$ cat config.mk
export PLATFORM = ihp-sg13g2
export DESIGN_NAME = uart_receiver
export DESIGN_NICKNAME = d
export VERILOG_FILES = /design/src/rtl/uart_pkg.sv /design/src/rtl/uart_rx_tick.sv /design/src/rtl/uart_receiver.sv
export SDC_FILE = /design/constraint.sdc
export NUM_CORES = 1
export LEC_CHECK = 0
export BUFFER_PORTS_ARGS = -buffer_cell sg13g2_buf_2
export CAP_MARGIN = 25
export CORE_ASPECT_RATIO = 1.75
export CORE_MARGIN = 22
export CORE_UTILIZATION = 40
export CTS_CLUSTER_DIAMETER = 80
export DETAILED_ROUTE_END_ITERATION = 10
export GPL_TIMING_DRIVEN = 0
export HOLD_SLACK_MARGIN = 0.05
export RECOVER_POWER = 50
export SYNTH_ARGS = -nofsm -noshare
export SYNTH_HDL_FRONTEND = slang
export SYNTH_SLANG_ARGS = --single-unit
$ cat constraint.sdc
create_clock -name sysclk -period 1.49 [get_ports sysclk]
set_input_delay 0.0745 -clock sysclk [delete_from_list [all_inputs] [get_ports sysclk]]
set_output_delay 0.0745 -clock sysclk [all_outputs]
set_load 0.01 [all_outputs]
$ cat src/rtl/uart_pkg.sv
// Shared 8-N-1 UART definitions: FSM state encoding and frame/oversampling
// constants used by both the receiver and the transmitter.
package uart_pkg;

  typedef enum logic [1:0] {
    IDLE  = 2'd0,
    START = 2'd1,
    DATA  = 2'd2,
    STOP  = 2'd3
  } uart_state_e;

  localparam int         OVERSAMPLE = 16;
  localparam logic [3:0] MID_START  = 4'd7;
  localparam logic [3:0] LAST_TICK  = 4'd15;
  localparam int         DATA_BITS  = 8;

endpackage

$ cat src/rtl/uart_rx_tick.sv
// Oversampling tick generator: one-cycle strobe every DIV sysclk cycles while
// running, phase-restartable by a synchronous clear.
module uart_rx_tick #(
  parameter int DIV = 10
) (
  input  logic sysclk,
  input  logic reset,
  input  logic clear,
  input  logic run,
  output logic tick
);

  localparam int             W    = $clog2(DIV);
  localparam logic [W-1:0]   LAST = W'(DIV - 1);

  logic [W-1:0] cnt;

  always_ff @(posedge sysclk or posedge reset) begin
    if (reset)                cnt <= '0;
    else if (clear || !run)   cnt <= '0;
    else if (cnt == LAST)     cnt <= '0;
    else                      cnt <= cnt + 1'b1;
  end

  assign tick = run && (cnt == LAST);

endmodule

$ cat src/rtl/uart_receiver.sv
// 8-N-1 serial receiver with 16x oversampling, optional line-data inversion,
// one-cycle receive strobe and framing-error flag.
module uart_receiver
  import uart_pkg::*;
#(
  parameter int CLK_FREQ   = 100_000_000,
  parameter int BAUD       = 9600,
  parameter int OVERSAMPLE = 16,
  parameter int DATA_INV   = 1
) (
  input  logic       sysclk,
  input  logic       reset,
  input  logic       enable,
  input  logic       UART_RX,
  output logic [7:0] RX_DATA,
  output logic       RX_STATUS,
  output logic       busy,
  output logic       frame_err
);

  localparam int         DIV      = CLK_FREQ / (BAUD * OVERSAMPLE);
  localparam logic [2:0] LAST_BIT = 3'(DATA_BITS - 1);

  logic rx_meta, rx_s, rx_d;
  logic tick, tick_clear;

  uart_state_e state_q, state_n;
  logic [3:0]  s_cnt_q, s_cnt_n;
  logic [2:0]  bit_idx_q, bit_idx_n;
  logic [7:0]  shift_q, shift_n;
  logic [7:0]  rx_data_q, rx_data_n;
  logic        rx_status_q, rx_status_n;
  logic        frame_err_q, frame_err_n;

  // Idle-high reset values keep a spurious falling edge from appearing on release.
  // NOTE: sequential state uses non-blocking assignments so every flop samples
  // the pre-edge value of its source, which is what makes this a true 3-stage chain.
  always_ff @(posedge sysclk or posedge reset) begin
    if (reset) begin
      rx_meta <= 1'b1;
      rx_s    <= 1'b1;
      rx_d    <= 1'b1;
    end else begin
      rx_meta <= UART_RX;
      rx_s    <= rx_meta;
      rx_d    <= rx_s;
    end
  end

  uart_rx_tick #(.DIV(DIV)) u_tick (
    .sysclk (sysclk),
    .reset  (reset),
    .clear  (tick_clear),
    .run    (state_q != IDLE),
    .tick   (tick)
  );

  always_ff @(posedge sysclk or posedge reset) begin
    if (reset) begin
      state_q     <= IDLE;
      s_cnt_q     <= '0;
      bit_idx_q   <= '0;
      shift_q     <= '0;
      rx_data_q   <= '0;
      rx_status_q <= 1'b0;
      frame_err_q <= 1'b0;
    end else begin
      state_q     <= state_n;
      s_cnt_q     <= s_cnt_n;
      bit_idx_q   <= bit_idx_n;
      shift_q     <= shift_n;
      rx_data_q   <= rx_data_n;
      rx_status_q <= rx_status_n;
      frame_err_q <= frame_err_n;
    end
  end

  // NOTE: every output of this block gets a default first, so no path can
  // leave a signal unassigned and infer a latch.
  always_comb begin
    state_n     = state_q;
    s_cnt_n     = s_cnt_q;
    bit_idx_n   = bit_idx_q;
    shift_n     = shift_q;
    rx_data_n   = rx_data_q;
    rx_status_n = 1'b0;
    frame_err_n = frame_err_q;
    tick_clear  = 1'b0;

    if (!enable) begin
      state_n = IDLE;
    end else begin
      case (state_q)
        IDLE: begin
          if (rx_d && !rx_s) begin
            state_n    = START;
            s_cnt_n    = '0;
            tick_clear = 1'b1;
          end
        end
        START: begin
          if (tick) begin
            if (s_cnt_q == MID_START) begin
              s_cnt_n   = '0;
              bit_idx_n = '0;
              state_n   = rx_s ? IDLE : DATA;
            end else begin
              s_cnt_n = s_cnt_q + 4'd1;
            end
          end
        end
        DATA: begin
          if (tick) begin
            if (s_cnt_q == LAST_TICK) begin
              shift_n   = {rx_s, shift_q[7:1]};
              s_cnt_n   = '0;
              bit_idx_n = bit_idx_q + 3'd1;
              if (bit_idx_q == LAST_BIT) state_n = STOP;
            end else begin
              s_cnt_n = s_cnt_q + 4'd1;
            end
          end
        end
        STOP: begin
          if (tick) begin
            if (s_cnt_q == LAST_TICK) begin
              // Leaving at mid stop bit leaves half a bit to catch a back-to-back start.
              state_n = IDLE;
              s_cnt_n = '0;
              if (rx_s) begin
                rx_data_n   = (DATA_INV != 0) ? ~shift_q : shift_q;
                rx_status_n = 1'b1;
                frame_err_n = 1'b0;
              end else begin
                frame_err_n = 1'b1;
              end
            end else begin
              s_cnt_n = s_cnt_q + 4'd1;
            end
          end
        end
        default: state_n = IDLE;
      endcase
    end
  end

  assign RX_DATA   = rx_data_q;
  assign RX_STATUS = rx_status_q;
  assign busy      = (state_q != IDLE);
  assign frame_err = frame_err_q;

endmodule

$ cat ihp-sg13g2_excerpts/config.mk
# Some lines of ihp-sg13g2/config.mk
# The design's config.mk overrides what is set with ?=.
export DONT_USE_CELLS += \
sg13g2_lgcp_1 \
sg13g2_sighold \
sg13g2_slgcp_1 \
sg13g2_dfrbp_2
export IO_PLACER_V ?= Metal2
export IO_PLACER_H ?= Metal3
export CORE_MARGIN ?= 17.5
export PLACE_DENSITY ?= 0.65
export MIN_ROUTING_LAYER    ?= Metal2
export MAX_ROUTING_LAYER    ?= Metal5
$ cat ihp-sg13g2_excerpts/tech.lef
# Some lines of ihp-sg13g2/lef/sg13g2_tech.lef
LAYER Metal2
  TYPE ROUTING ;
  DIRECTION VERTICAL ;
  PITCH 0.48 ;
  WIDTH 0.20 ;
END Metal2
LAYER Metal3
  TYPE ROUTING ;
  DIRECTION HORIZONTAL ;
  PITCH 0.42 ;
  WIDTH 0.20 ;
END Metal3
LAYER Metal4
  TYPE ROUTING ;
  DIRECTION VERTICAL ;
  PITCH 0.48 ;
  WIDTH 0.20 ;
END Metal4
LAYER Metal5
  TYPE ROUTING ;
  DIRECTION HORIZONTAL ;
  PITCH 0.42 ;
  WIDTH 0.20 ;
END Metal5
# Some lines of ihp-sg13g2/lef/sg13g2_stdcell.lef
SITE CoreSite
  CLASS CORE ;
  SIZE 0.48 BY 3.78 ;
END CoreSite
$ cat ihp-sg13g2_excerpts/setRC.tcl
# Some lines of ihp-sg13g2/setRC.tcl
# kohm/um and pF/um, for estimates until the routed wires are extracted.
set_layer_rc -layer Metal2 -resistance 2.53519E-03 -capacitance 1.69121E-04
set_layer_rc -layer Metal3 -resistance 1.54329E-03 -capacitance 1.82832E-04
set_layer_rc -layer Metal4 -resistance 6.31424E-04 -capacitance 1.66454E-04
set_layer_rc -layer Metal5 -resistance 6.84051E-04 -capacitance 8.57431E-05
set_wire_rc -signal -resistance 2.07259E-03 -capacitance 1.73072E-04
set_wire_rc -clock -resistance 2.48603E-03 -capacitance 1.44812E-04
$ cat ihp-sg13g2_excerpts/cells.lib
/* Excerpt of the cell library that the flow read, with its values unchanged. Cells: for some kinds
   of gate, the type with the most instances after synthesis (run 1). Some cells of the worst setup
   path after synthesis (run 1) are included. Some of that path's arcs have their delay table, in
   full. Everything else is left out. */
/* ihp-sg13g2/lib/sg13g2_stdcell_typ_1p20V_25C.lib */
library (sg13g2_stdcell_typ_1p20V_25C) {
  delay_model : table_lookup;
  capacitive_load_unit (1,pf);
  leakage_power_unit : "1pW";
  time_unit : "1ns";
  voltage_unit : "1V";
  input_threshold_pct_fall : 50;
  input_threshold_pct_rise : 50;
  nom_temperature : 25;
  nom_voltage : 1.2;
  output_threshold_pct_fall : 50;
  output_threshold_pct_rise : 50;
  slew_lower_threshold_pct_fall : 20;
  slew_lower_threshold_pct_rise : 20;
  slew_upper_threshold_pct_fall : 80;
  slew_upper_threshold_pct_rise : 80;
  operating_conditions (sg13g2_stdcell_typ_1p20V_25C) {
    process : 1;
    temperature : 25;
    voltage : 1.2;
  }
  lu_table_template (TIMING_DELAY_7x7ds1) {
    variable_1 : input_net_transition;
    variable_2 : total_output_net_capacitance;
  }
  cell (sg13g2_dfrbpq_1) {
    area : 48.9888;
    cell_leakage_power : 510.516;
    pin (Q) {
      direction : "output";
      function : "IQ";
      timing () {
        related_pin : "CLK";
        timing_sense : non_unate;
        timing_type : rising_edge;
        cell_fall (TIMING_DELAY_7x7ds1) {
          index_1 ("0.0186, 0.0966, 0.174, 0.3294, 0.6408, 1.263, 2.5074");
          index_2 ("0.001, 0.0234, 0.039, 0.0648, 0.108, 0.18, 0.3");
          values ( \
            "0.154285, 0.209118, 0.243731, 0.300859, 0.396453, 0.555453, 0.820278", \
            "0.191894, 0.246853, 0.281603, 0.338701, 0.434144, 0.593605, 0.857955", \
            "0.217177, 0.272107, 0.306819, 0.363899, 0.459339, 0.618299, 0.883161", \
            "0.253708, 0.308658, 0.343414, 0.400468, 0.495945, 0.654813, 0.919667", \
            "0.304544, 0.359502, 0.394272, 0.451322, 0.546755, 0.705678, 0.97054", \
            "0.373717, 0.428682, 0.463415, 0.520528, 0.615938, 0.774976, 1.03977", \
            "0.460282, 0.51517, 0.549932, 0.607023, 0.702482, 0.861511, 1.12629" \
          );
        }
      }
    }
    pin (CLK) {
      direction : "input";
      capacitance : 0.00276968;
      rise_capacitance : 0.00296935;
      fall_capacitance : 0.00253673;
    }
    pin (D) {
      direction : "input";
      capacitance : 0.00141962;
      rise_capacitance : 0.00140953;
      fall_capacitance : 0.00142972;
    }
    pin (RESET_B) {
      direction : "input";
      capacitance : 0.00508666;
      rise_capacitance : 0.00509659;
      fall_capacitance : 0.00507838;
    }
    ff (IQ,IQN) {
      clear : "RESET_B'";
      clocked_on : "CLK";
      next_state : "D";
    }
  }
  cell (sg13g2_nand2_1) {
    area : 7.2576;
    cell_leakage_power : 81.2456;
    pin (Y) {
      direction : "output";
      function : "!(A*B)";
    }
    pin (A) {
      direction : "input";
      capacitance : 0.00288593;
      rise_capacitance : 0.00292764;
      fall_capacitance : 0.00284422;
    }
    pin (B) {
      direction : "input";
      capacitance : 0.00297812;
      rise_capacitance : 0.00309603;
      fall_capacitance : 0.0028602;
    }
  }
  cell (sg13g2_nor2_1) {
    area : 7.2576;
    cell_leakage_power : 82.9235;
    pin (Y) {
      direction : "output";
      function : "!(A+B)";
    }
    pin (A) {
      direction : "input";
      capacitance : 0.00304068;
      rise_capacitance : 0.00301218;
      fall_capacitance : 0.00306918;
    }
    pin (B) {
      direction : "input";
      capacitance : 0.00291906;
      rise_capacitance : 0.00299277;
      fall_capacitance : 0.00284534;
    }
  }
  cell (sg13g2_o21ai_1) {
    area : 9.072;
    cell_leakage_power : 126.64;
    pin (Y) {
      direction : "output";
      function : "!((A1+A2)*B1)";
    }
    pin (A1) {
      direction : "input";
      capacitance : 0.00337155;
      rise_capacitance : 0.00346418;
      fall_capacitance : 0.00327892;
    }
    pin (A2) {
      direction : "input";
      capacitance : 0.0033406;
      rise_capacitance : 0.00352754;
      fall_capacitance : 0.00315366;
    }
    pin (B1) {
      direction : "input";
      capacitance : 0.00320963;
      rise_capacitance : 0.00329962;
      fall_capacitance : 0.00311964;
    }
  }
  cell (sg13g2_or4_1) {
    area : 14.5152;
    pin (X) {
      direction : "output";
      function : "(A+B+C+D)";
      timing () {
        related_pin : "B";
        timing_sense : positive_unate;
        timing_type : combinational;
        cell_fall (TIMING_DELAY_7x7ds1) {
          index_1 ("0.0186, 0.0966, 0.174, 0.3294, 0.6408, 1.263, 2.5074");
          index_2 ("0.001, 0.0234, 0.039, 0.0648, 0.108, 0.18, 0.3");
          values ( \
            "0.181325, 0.268258, 0.309495, 0.371542, 0.469797, 0.630878, 0.897487", \
            "0.207851, 0.294941, 0.336359, 0.39829, 0.496781, 0.65741, 0.924235", \
            "0.227657, 0.315357, 0.35701, 0.419156, 0.517663, 0.678368, 0.945088", \
            "0.258387, 0.349032, 0.391333, 0.45422, 0.553224, 0.714335, 0.981001", \
            "0.302247, 0.398725, 0.442148, 0.507058, 0.606433, 0.768389, 1.03559", \
            "0.357029, 0.466293, 0.512459, 0.57855, 0.680087, 0.842298, 1.10993", \
            "0.432133, 0.563084, 0.615348, 0.686853, 0.790873, 0.955316, 1.22272" \
          );
        }
      }
    }
    pin (A) {
      direction : "input";
      capacitance : 0.00258785;
      rise_capacitance : 0.00260102;
      fall_capacitance : 0.00257468;
    }
    pin (B) {
      direction : "input";
      capacitance : 0.00249715;
      rise_capacitance : 0.00253225;
      fall_capacitance : 0.00246206;
    }
    pin (C) {
      direction : "input";
      capacitance : 0.00246439;
      rise_capacitance : 0.00251537;
      fall_capacitance : 0.00241342;
    }
    pin (D) {
      direction : "input";
      capacitance : 0.00238229;
      rise_capacitance : 0.00248657;
      fall_capacitance : 0.00227801;
    }
  }
}
Yosys cells after proc, flatten, opt, wreduce, memory -nomap -nowiden

Cells that the tools add are included.

Bits in read-only memories: 0
Output and inout bits: 11
Memories kept: 0
Register bits after elaboration: 40
Word-level logic and storage cells: 84
Memory bits (writable): 0
Bits in latches: 0

Muxes and demuxes: 33
Add/subtract/negate cells: 3
Div/mod/pow operators: 0
Equal/unequal tests: 21
$mul: 0
Bitwise gates (word level): 1
Shift operators: 0
Reduce and logical (&&, ||, !) cells: 15
$lt $le $gt $ge: 0

Operator list:

| cell                                                 | number |
|---|---|
| != test 3 bit (second input constant)                | 8 |
| 2-to-1 mux 10 bit                                    | 2 |
| 2-to-1 mux 2 bit                                     | 10 |
| 2-to-1 mux 4 bit                                     | 5 |
| 2-to-1 mux 3 bit                                     | 4 |
| case mux 4 bit (3 select lines)                      | 1 |
| AND reduction 4 bit                                  | 3 |
| adder 10 x 1 -> 10 bit (second input constant)       | 1 |
| equality test 10 bit (second input constant)         | 1 |
| != test 2 bit (second input constant)                | 5 |
| 2-to-1 mux 1 bit                                     | 9 |
| inverter 8 bit                                       | 1 |
| case mux 2 bit (4 select lines)                      | 1 |
| AND reduction 8 bit                                  | 1 |
| case mux 3 bit (2 select lines)                      | 1 |
| AND reduction 6 bit                                  | 1 |
| AND reduction 5 bit                                  | 1 |
| adder 4 x 1 -> 4 bit (second input constant)         | 1 |
| equality test 2 bit (second input constant)          | 2 |
| equality test 4 x 3 -> 1 bit (second input constant) | 1 |
| equality test 4 bit (second input constant)          | 1 |
| nonzero test 2 bit                                   | 2 |
| adder 3 x 1 -> 3 bit (second input constant)         | 1 |
| equality test 3 bit (second input constant)          | 1 |
| 7 further kinds                                      | 9 |

Longest topological paths before layout

Gate-level depths: netlist (run 1).

Depth in word-level cells: 7
Gate-level depth with buffers: 7
Mapped depth without buffers: 5

Modules after synthesis

Synthesis (run 1) repeated with hierarchy kept, for this count alone.

Cell total of the unflattened synthesis: 175
Area, all modules: 3298.6 sq um

By module, submodules not included:

| module        | cells each | times used | area each (sq um) |
|---|---|---|---|
| uart_receiver | 124        | 1          | 2411.3 |
| uart_rx_tick  | 51         | 1          | 887.2 |

Least setup slack after synthesis (run 1)

OpenSTA, ideal clock, no wires.

Path type: flip-flop to flip-flop
Start: register u_tick.cnt[0]
End: register rx_data_q[1], in the netlist RX_DATA[1]
Setup time: 0.122 ns
Data required time: 1.368 ns
Slack: 0.241 ns
Arrival time: 1.127 ns
Cell stages (with the launch flop): 8
Cell sequence: dfrbpq_1 -> or4_1 -> or4_1 -> or4_1 -> buf_4 -> buf_8 -> nand2_1 -> o21ai_1

Cells in the longest elaborated chain, start to end: 3

Ends and longest elaborated chain:

| item                                 | RTL line            | RTL |
|---|---|---|
| start: declaration                   | uart_rx_tick.sv:16  | `logic [W-1:0] cnt;` |
| start signal: assignment             | uart_rx_tick.sv:22  | `else cnt <= cnt + 1'b1;` |
| equality test 10 bit                 | uart_rx_tick.sv:25  | `assign tick = run && (cnt == LAST);` |
| logical AND 1 bit                    | uart_rx_tick.sv:25  |  |
| AND reduction 5 bit (no source line) | --                  |  |
| end signal: assignment               | uart_receiver.sv:72 | `rx_data_q <= rx_data_n;` |
| end: declaration                     | uart_receiver.sv:31 | `logic [7:0] rx_data_q, rx_data_n;` |

No other way between the ends.
A chain may end at the register's enable or synchronous reset.

Final worst setup path (run 1)

Start: register u_tick.cnt[2]
End: register rx_data_q[2], in the netlist RX_DATA[2]

Same word-level chain as after synthesis.

The excerpt's cells in the synthesized netlist (run 1)

Instances and area:

| library cell     | number | total area (sq um) |
|---|---|---|
| dfrbpq_1         | 40     | 1959.6 |
| nand2_1          | 20     | 145.2 |
| nor2_1           | 18     | 130.6 |
| o21ai_1          | 16     | 145.2 |
| or4_1            | 3      | 43.5 |
| other types (23) | 79     | 923.5 |
| total            | 176    | 3347.5 |

Slew, load and delay along the worst setup path after synthesis (run 1)

OpenSTA, ideal clock, no wires.

Path type: flip-flop to flip-flop
Launch clock arrival: 0.0000 ns

Arc by arc:

| library cell | arc      | edges        | slew at the input (ns) | load capacitance (pF) | cell delay (ns) |
|---|---|---|---|---|---|
| dfrbpq_1     | CLK -> Q | rise -> fall | 0.0000                 | 0.0193                | 0.1901 |
| or4_1        | B -> X   | fall -> fall | 0.0670                 | 0.0110                | 0.2368 |
| or4_1        | B -> X   | fall -> fall | 0.0678                 | 0.0165                | 0.2582 |
| or4_1        | C -> X   | fall -> fall | 0.0851                 | 0.0036                | 0.1980 |
| buf_4        | A -> X   | fall -> fall | 0.0442                 | 0.0249                | 0.0914 |
| buf_8        | A -> X   | fall -> fall | 0.0345                 | 0.0307                | 0.0811 |
| nand2_1      | B -> Y   | fall -> rise | 0.0275                 | 0.0033                | 0.0362 |
| o21ai_1      | B1 -> Y  | rise -> fall | 0.0298                 | 0.0014                | 0.0354 |

Arrival time: 1.1271 ns
Data required time: 1.3678 ns
Slack: 0.2407 ns

==> summary.txt, run 1 <==
Power
  – Switching share of power: 0.135
  – Max VDD drop: 3.21 mV
  – Sequential share of power: 0.747
  – Clock power share: 0.229
  – P_int: 1.68 mW
  – Leakage: 279 nW
  – Power Density: 522 nW/um^2
  – Net switching power: 262 uW
  – Comb pwr share: 0.024

Route
  – Drt first-iter violations: 76
  – Routed Antenna Nets: 0
  – Via density per instance: between 6 and 7
  – Avg WL per Cell: 24.5 um
  – Routed WL: 5280 um
  – Final routed DRC violation total: 0
  – DR vias: 1371
  – Pre-antenna DRT Iters: 4

Worst setup path
  – Worst path most repeated cell: or4_1
  – WP data required: approximately 1.6 ns
  – Critical path class: reg -> reg
  – Setup slack, reg-to-reg: 0.07 ns
  – Worst Path Arrival: around 1.5 ns
  – Endpoint class of the critical path: register
  – Critical path's top delay family: simple AND/OR/NAND/NOR gates
  – Crit path buffers/inverters: 3
  – CP Launch Type: register
  – Worst-path fanout max: 8
  – CP max stage delay: around 0.26 ns
  – Slowest CP cell: or4_1
  – Crit path cell chain: or4_1 -> or4_1 -> or4_1 -> buf_4 -> buf_8 -> buf_4 -> o21ai_1

STA
  – Slew of the pin with the lowest slew margin: 0.350 ns
  – Crit path time final: approximately 1.4 ns
  – Count of pins over their slew limit: 0
  – Clk_skew: between 0.006 and 0.007 ns
  – Max-fanout violation count: 0
  – Final hold vios: 0
  – Crit share post-route: 0.952
  – Max-Slew Margin vs Limit: 0.860
  – # setup viols final: 0
  – RSZ-0062 raised after global routing: no
  – Setup TNS: 0 ns
  – Achievable frequency: 705 MHz

CTS
  – Clock root cell: buf_4
  – CTS tree: built
  – Clock sink total: 40
  – CTS max path bufs: 2
  – H-tree levels: 3
  – CTS Buf Count: 9
  – Later-pin clock latency in the skew report: 0.22 ns
  – Clock-pin slew on the worst setup and hold paths: 0.04 ns

Floorplanning
  – I/O pins: 15
  – Die area: 18700 um^2
  – Initial Utilization: 0.416
  – Core area: 8040 um^2
  – Die X: 113 um
  – Std cell rows: 31
  – Die Span Y: 165 um
  – Taps Inserted: 0

Synth
  – Synth Warn #: 1
  – Post-Synthesis Cell Area: 3350 um^2
  – Sequential-to-total area share from yosys stat: 0.585
  – Yosys cell types: 28
  – Post-Syn Instances: about 180
  – Cell taking the most area after synthesis: dfrbpq_1
  – Syn nets: 180
  – Top cell type's share of synthesized area: 0.585
  – Ys flop type: dfrbpq_1
  – Synth top area cells: dfrbpq_1 59%, mux2_1 4.9%, nand2_1 4.3%
  – Synthesis-stage register bit count: 40
  – Syn avg cell area: approximately 19 um^2

Cells and area
  – Share of cells above drive strength 1: 0.0977
  – Final instance area: approximately 3700 um^2
  – Layout area overhead: 11.3%
  – Final nets: 221
  – Ant. Diodes: 0
  – Fillcell total: 500

Place
  – Placed cell areas: 3560 um^2
  – Final HPWL DP: about 4000 um
  – RD Place Congestion: 0.481
  – Buffers on Ports: 14

Global routing
  – Largest net degree at the start of global routing: 9
  – Initial antenna violation count: 0
  – GRT overflow: 0
  – GRT Total Usage: 0.0434
  – Vias in the first global route: 1416
  – First-pass GRT wire length: between 8000 and 9000 um

Hold path
  – Tightest Hold Check Type: in -> reg

Outcome
  – Status: finished, final reports clean

Flow run
  – Max-cap viol count: 0
==> synthesized netlist by cell type, drive strengths merged, types with 3 or more instances <==
library cell / number
xnor2: 5
o21ai: 16
buf: 6
nor2: 18
mux2: 9
nor2b: 4
and3: 5
dfrbpq: 40
a21oi: 7
xor2: 5
nand3: 9
or4: 3
inv: 8
nor3: 3
nand2b: 3
a221oi: 4
nand2: 20
==> metrics by stage <==
step           total power [mW]   util  hold WS [ns]  cells  setup slack, ns
2_1_floorplan              1.50      -         0.125    176            0.241
3_3_place_gp               1.51  0.432         0.185    190           0.0900
3_5_place_dp               1.52  0.443         0.183    202          -0.0625
4_1_cts                    1.96  0.463        0.0640    214           0.0201
5_1_grt                    2.00  0.463        0.0822    215          0.00464
6_report                   1.95  0.463        0.0735    215           0.0716
==> sequential cells by signal (all words and copies together) (netlist names) <==
register,flops
rx_meta,1
s_cnt_q,4
u_tick.cnt,10
frame_err,1
rx_d,1
bit_idx_q,3
rx_s,1
RX_DATA,8
shift_q,8
RX_STATUS,1
state_q,2
==> area by class of cell <==
cell class | instances | area [um^2] | area share
flip-flops and latches | 40 | 1960 | 0.527
multi-input cells | 122 | 1270 | 0.342
repair buffers | 30 | 241 | 0.0648
clock buffers | 9 | 131 | 0.0351
plain buffers | 6 | 74.4 | 0.0200
inverters | 8 | 43.5 | 0.0117
==> metal layers <==
layer | global-route usage | up-vias | wire (um)
Metal5 | 0 | - | 0
Metal4 | 0 | 0 | 106
Metal3 | 0.0590 | 20 | 2090
Metal2 | 0.123 | 627 | 3080
Metal1 | - | 724 | -
==> path summary, 6_finish.rpt <==
check,startpoint,end,cells past startpoint
worst max-delay path,u_tick.cnt[2],RX_DATA[2],7
worst min-delay path,enable,state_q[0],3
worst max register to register,u_tick.cnt[2],RX_DATA[2],7
worst min register to register,rx_meta,rx_s,0
max in group asynchronous,reset,bit_idx_q[2],4
min in group asynchronous,reset,s_cnt_q[2],2
==> placed cells by master, fill, tap and decap left out, drive strengths merged <==
master and count:
a221oi 4, nor4 2, nor2b 4, a21oi 7
dfrbpq 40, nand3 9, and2 1, nand4 2
and4 1, xor2 5, or3 1, and3 5
xnor2 5, nand3b 2, mux2 9, or4 3
inv 8, buf 44, nand2 20, o21ai 16
nor3 3, a21o 1, nand2b 3, dlygate4sd3 1
a22oi 1, nor2 18
==> power by group through the flow <==
stage	clock network [mW]	registers (mW)	logic, mW
after floorplan	0	1.47	0.0264
after global placement	0	1.47	0.0395
after detailed placement	0	1.47	0.0462
after CTS	0.460	1.45	0.0479
after global routing	0.497	1.45	0.0531
final	0.445	1.45	0.0470
==> cells by family (layout without fill, tap and decap cells) <==
| logic type | Yosys count | count (layout) | synth area share |
|---|---|---|---|
| and+or+nand+nor | 74 | 74 | 0.201 |
| buffers and inverters | 14 | 53 | 0.0352 |
| xor gates and xnor gates | 10 | 10 | 0.0434 |
| DFF | 40 | 40 | 0.585 |
| AOI/OAI and AO/OA | 29 | 29 | 0.0867 |
| muxes | 9 | 9 | 0.0488 |
==> tightest hold or removal path: cells and delay by family <==
kind            cells  cell delay [ns]
simple gates        1             0.05
buf+inv             1             0.10
compound gates      1             0.04
==> repair_timing <==
| item | CTS | global route |
|---|---|---|
| setup buffers | 2 | 1 |
| gates resized for setup | 0 | 5 |
| hold endpoints to repair | 1 | 0 |
| setup endpoints to repair | 10 | 7 |
| pin swaps | 1 | 3 |
| hold buffers | 1 | 0 |
No activity file was read; power rests on OpenSTA's default activity.
==> inputs of run 2 (changes only) <==
CAP_MARGIN = 10   (was 25)
CELL_PAD_IN_SITES_DETAIL_PLACEMENT = 1   (was not set)
CELL_PAD_IN_SITES_GLOBAL_PLACEMENT = 2   (was not set)
PLACE_DENSITY_LB_ADDON = 0.1   (was not set)
==> summary.txt, run 2 (same netlist as run 1, synthesis figures left out) <==
CTS
  – Clock sink total: 40
  – CTS tree: built
  – Clock root cell: buf_4
  – H-tree levels: 3
  – CTS max path bufs: 2
  – Later-pin clock latency in the skew report: 0.23 ns
  – Clock-pin slew on the worst setup and hold paths: 0.04 ns
  – CTS Buf Count: 9

Cells and area
  – Share of cells above drive strength 1: 0.106
  – Seq. cell area: 1960 um^2
  – Max reg flops: 10
  – Fillcell total: 556
  – Commonest non-fill, non-tap cell in the layout: dfrbpq_1
  – Final instance area: between 3000 and 4000 um^2
  – Final core occ: 0.465
  – Ant. Diodes: 0
  – Layout area overhead: 11.7%
  – Most flops, register: u_tick.cnt
  – Most frequent cells in the layout: 39 x dfrbpq_1, 27 x buf_1, 19 x nand2_1, 17 x nor2_1, 16 x o21ai_1
  – Final nets: around 220
  – Area of the multi-input gates: 1280 um^2

Place
  – RD Place Congestion: about 0.47
  – Final HPWL DP: between 4000 and 5000 um
  – Placed cell areas: 3550 um^2
  – Buffers on Ports: 14

Global routing
  – Vias in the first global route: 1432
  – Largest net degree at the start of global routing: 9
  – First-pass GRT wire length: ~9400 um
  – GRT overflow: 0
  – GRT Total Usage: 0.0486
  – Initial antenna violation count: 0

Worst setup path
  – Endpoint class of the critical path: register
  – Worst Path Arrival: 1.49 ns
  – WP data required: 1.59 ns
  – Critical path class: reg -> reg
  – Slowest CP cell: or4_1
  – CP Launch Type: register
  – Crit path cell chain: or4_1 -> or4_1 -> or4_1 -> buf_4 -> buf_8 -> buf_2 -> o21ai_1
  – CP max stage delay: approximately 0.26 ns
  – Worst-path fanout max: 8
  – Worst path most repeated cell: or4_1

Outcome
  – Status: finished, final reports clean

Route
  – Final routed DRC violation total: 0
  – Drt first-iter violations: 78
  – Avg WL per Cell: 27.1 um
  – Pre-antenna DRT Iters: 4
  – Routed WL: 5860 um
  – DR vias: 1365
  – Via density per instance: 6.32
  – Routed Antenna Nets: 0

Power
  – Leakage: between 200 and 300 nW
  – Max VDD drop: 2.08 mV
  – Power Density: approximately 520 nW/um^2
  – Total power: 1.96 mW

Floorplanning
  – Die Span Y: approximately 170 um
  – Die X: 113 um
  – Taps Inserted: 0
  – Std cell rows: 31
  – Die area: 18700 um^2
  – Core area: 8040 um^2
  – I/O pins: 15
  – Initial Utilization: 0.416

STA
  – Slew of the pin with the lowest slew margin: between 0.2 and 0.25 ns
  – Clk_skew: around 0.0054 ns
  – Achievable frequency: slightly above 700 MHz
  – Final hold vios: 0
  – Max-Slew Margin vs Limit: 0.908
  – # setup viols final: 0
  – Crit share post-route: 0.933
  – Count of pins over their slew limit: 0
  – Setup TNS: 0 ns
  – Crit path time final: 1.39 ns
  – Max-fanout violation count: 0
  – RSZ-0062 raised after global routing: no
  – Worst hold margin: 0.0755 ns

Flow run
  – Max-cap viol count: 0

Hold path
  – Tightest Hold Check Type: in -> reg
==> run 2: changes by cell type in the layout (fill, tap and decap cells not counted) <==
cell / previous run / this run
buf_2: 4 / 6
buf_4: 12 / 11
dfrbpq_1: 38 / 39
dfrbpq_2: 2 / 1
nor2_1: 18 / 17
nor2_2: 0 / 1
nor3_1: 3 / 2
nor3_2: 0 / 1
==> run 2: worst max-delay path, delay by kind of cell, from the launching register on <==
kind | cells | cell delay [ns]
simple gates | 3 | 0.66
compound gates | 1 | 0.10
buf+inv | 3 | 0.30
flops | 1 | 0.21
==> run 2: final timing paths <==
kind                                from  slack, ns  cells after the start            to
min in group asynchronous          reset       0.12                      2  bit_idx_q[2]
hold reg to reg                  rx_meta       0.20                      0          rx_s
setup / recovery           u_tick.cnt[2]        0.1                      7    RX_DATA[6]
max in group asynchronous          reset       0.80                      4    RX_DATA[1]
hold / removal                    enable       0.08                      3    state_q[0]
setup reg to reg           u_tick.cnt[2]        0.1                      7    RX_DATA[6]
==> run 2: area by class of cell <==
type                    instances  share of cell area
multi-input cells             122               0.344
flip-flops and latches         40               0.525
inverters                       8              0.0116
clock buffers                   9              0.0349
repair buffers                 31              0.0655
plain buffers                   6              0.0199
==> run 2: timing repair <==
action | CTS | global route
gates cloned | 0 | 0
setup endpoints to repair | 14 | 18
hold buffers | 1 | 0
endpoints found under the hold margin | 1 | 0
pin swaps | 2 | 1
resized for setup | 0 | 6
setup buffers | 3 | 2
==> run 2: where the power goes <==
group          switching, mW  internal [mW]  total (mW)
clock                  0.241          0.221       0.462
sequential           0.00637           1.45        1.45
combinational         0.0328         0.0144      0.0473
total                  0.280           1.68        1.96
==> run 2: per-stage QoR <==
| stage | worst slack (ns) | instances |
|---|---|---|
| detailed placement | -0.108 | 201 |
| global route | 0.00681 | 216 |
| CTS | 0.0101 | 214 |
| global placement | 0.0361 | 190 |
| finish | 0.0994 | 216 |
| floorplan | 0.241 | 176 |
==> run 2: routing by layer <==
| metal | vias to the layer above | GRT usage | wire length, um |
|---|---|---|---|
| Metal5 | - | 0 | 0 |
| Metal4 | 0 | 0 | 79 |
| Metal3 | 15 | 0.0613 | 2230 |
| Metal2 | 623 | 0.144 | 3560 |
| Metal1 | 727 | - | - |
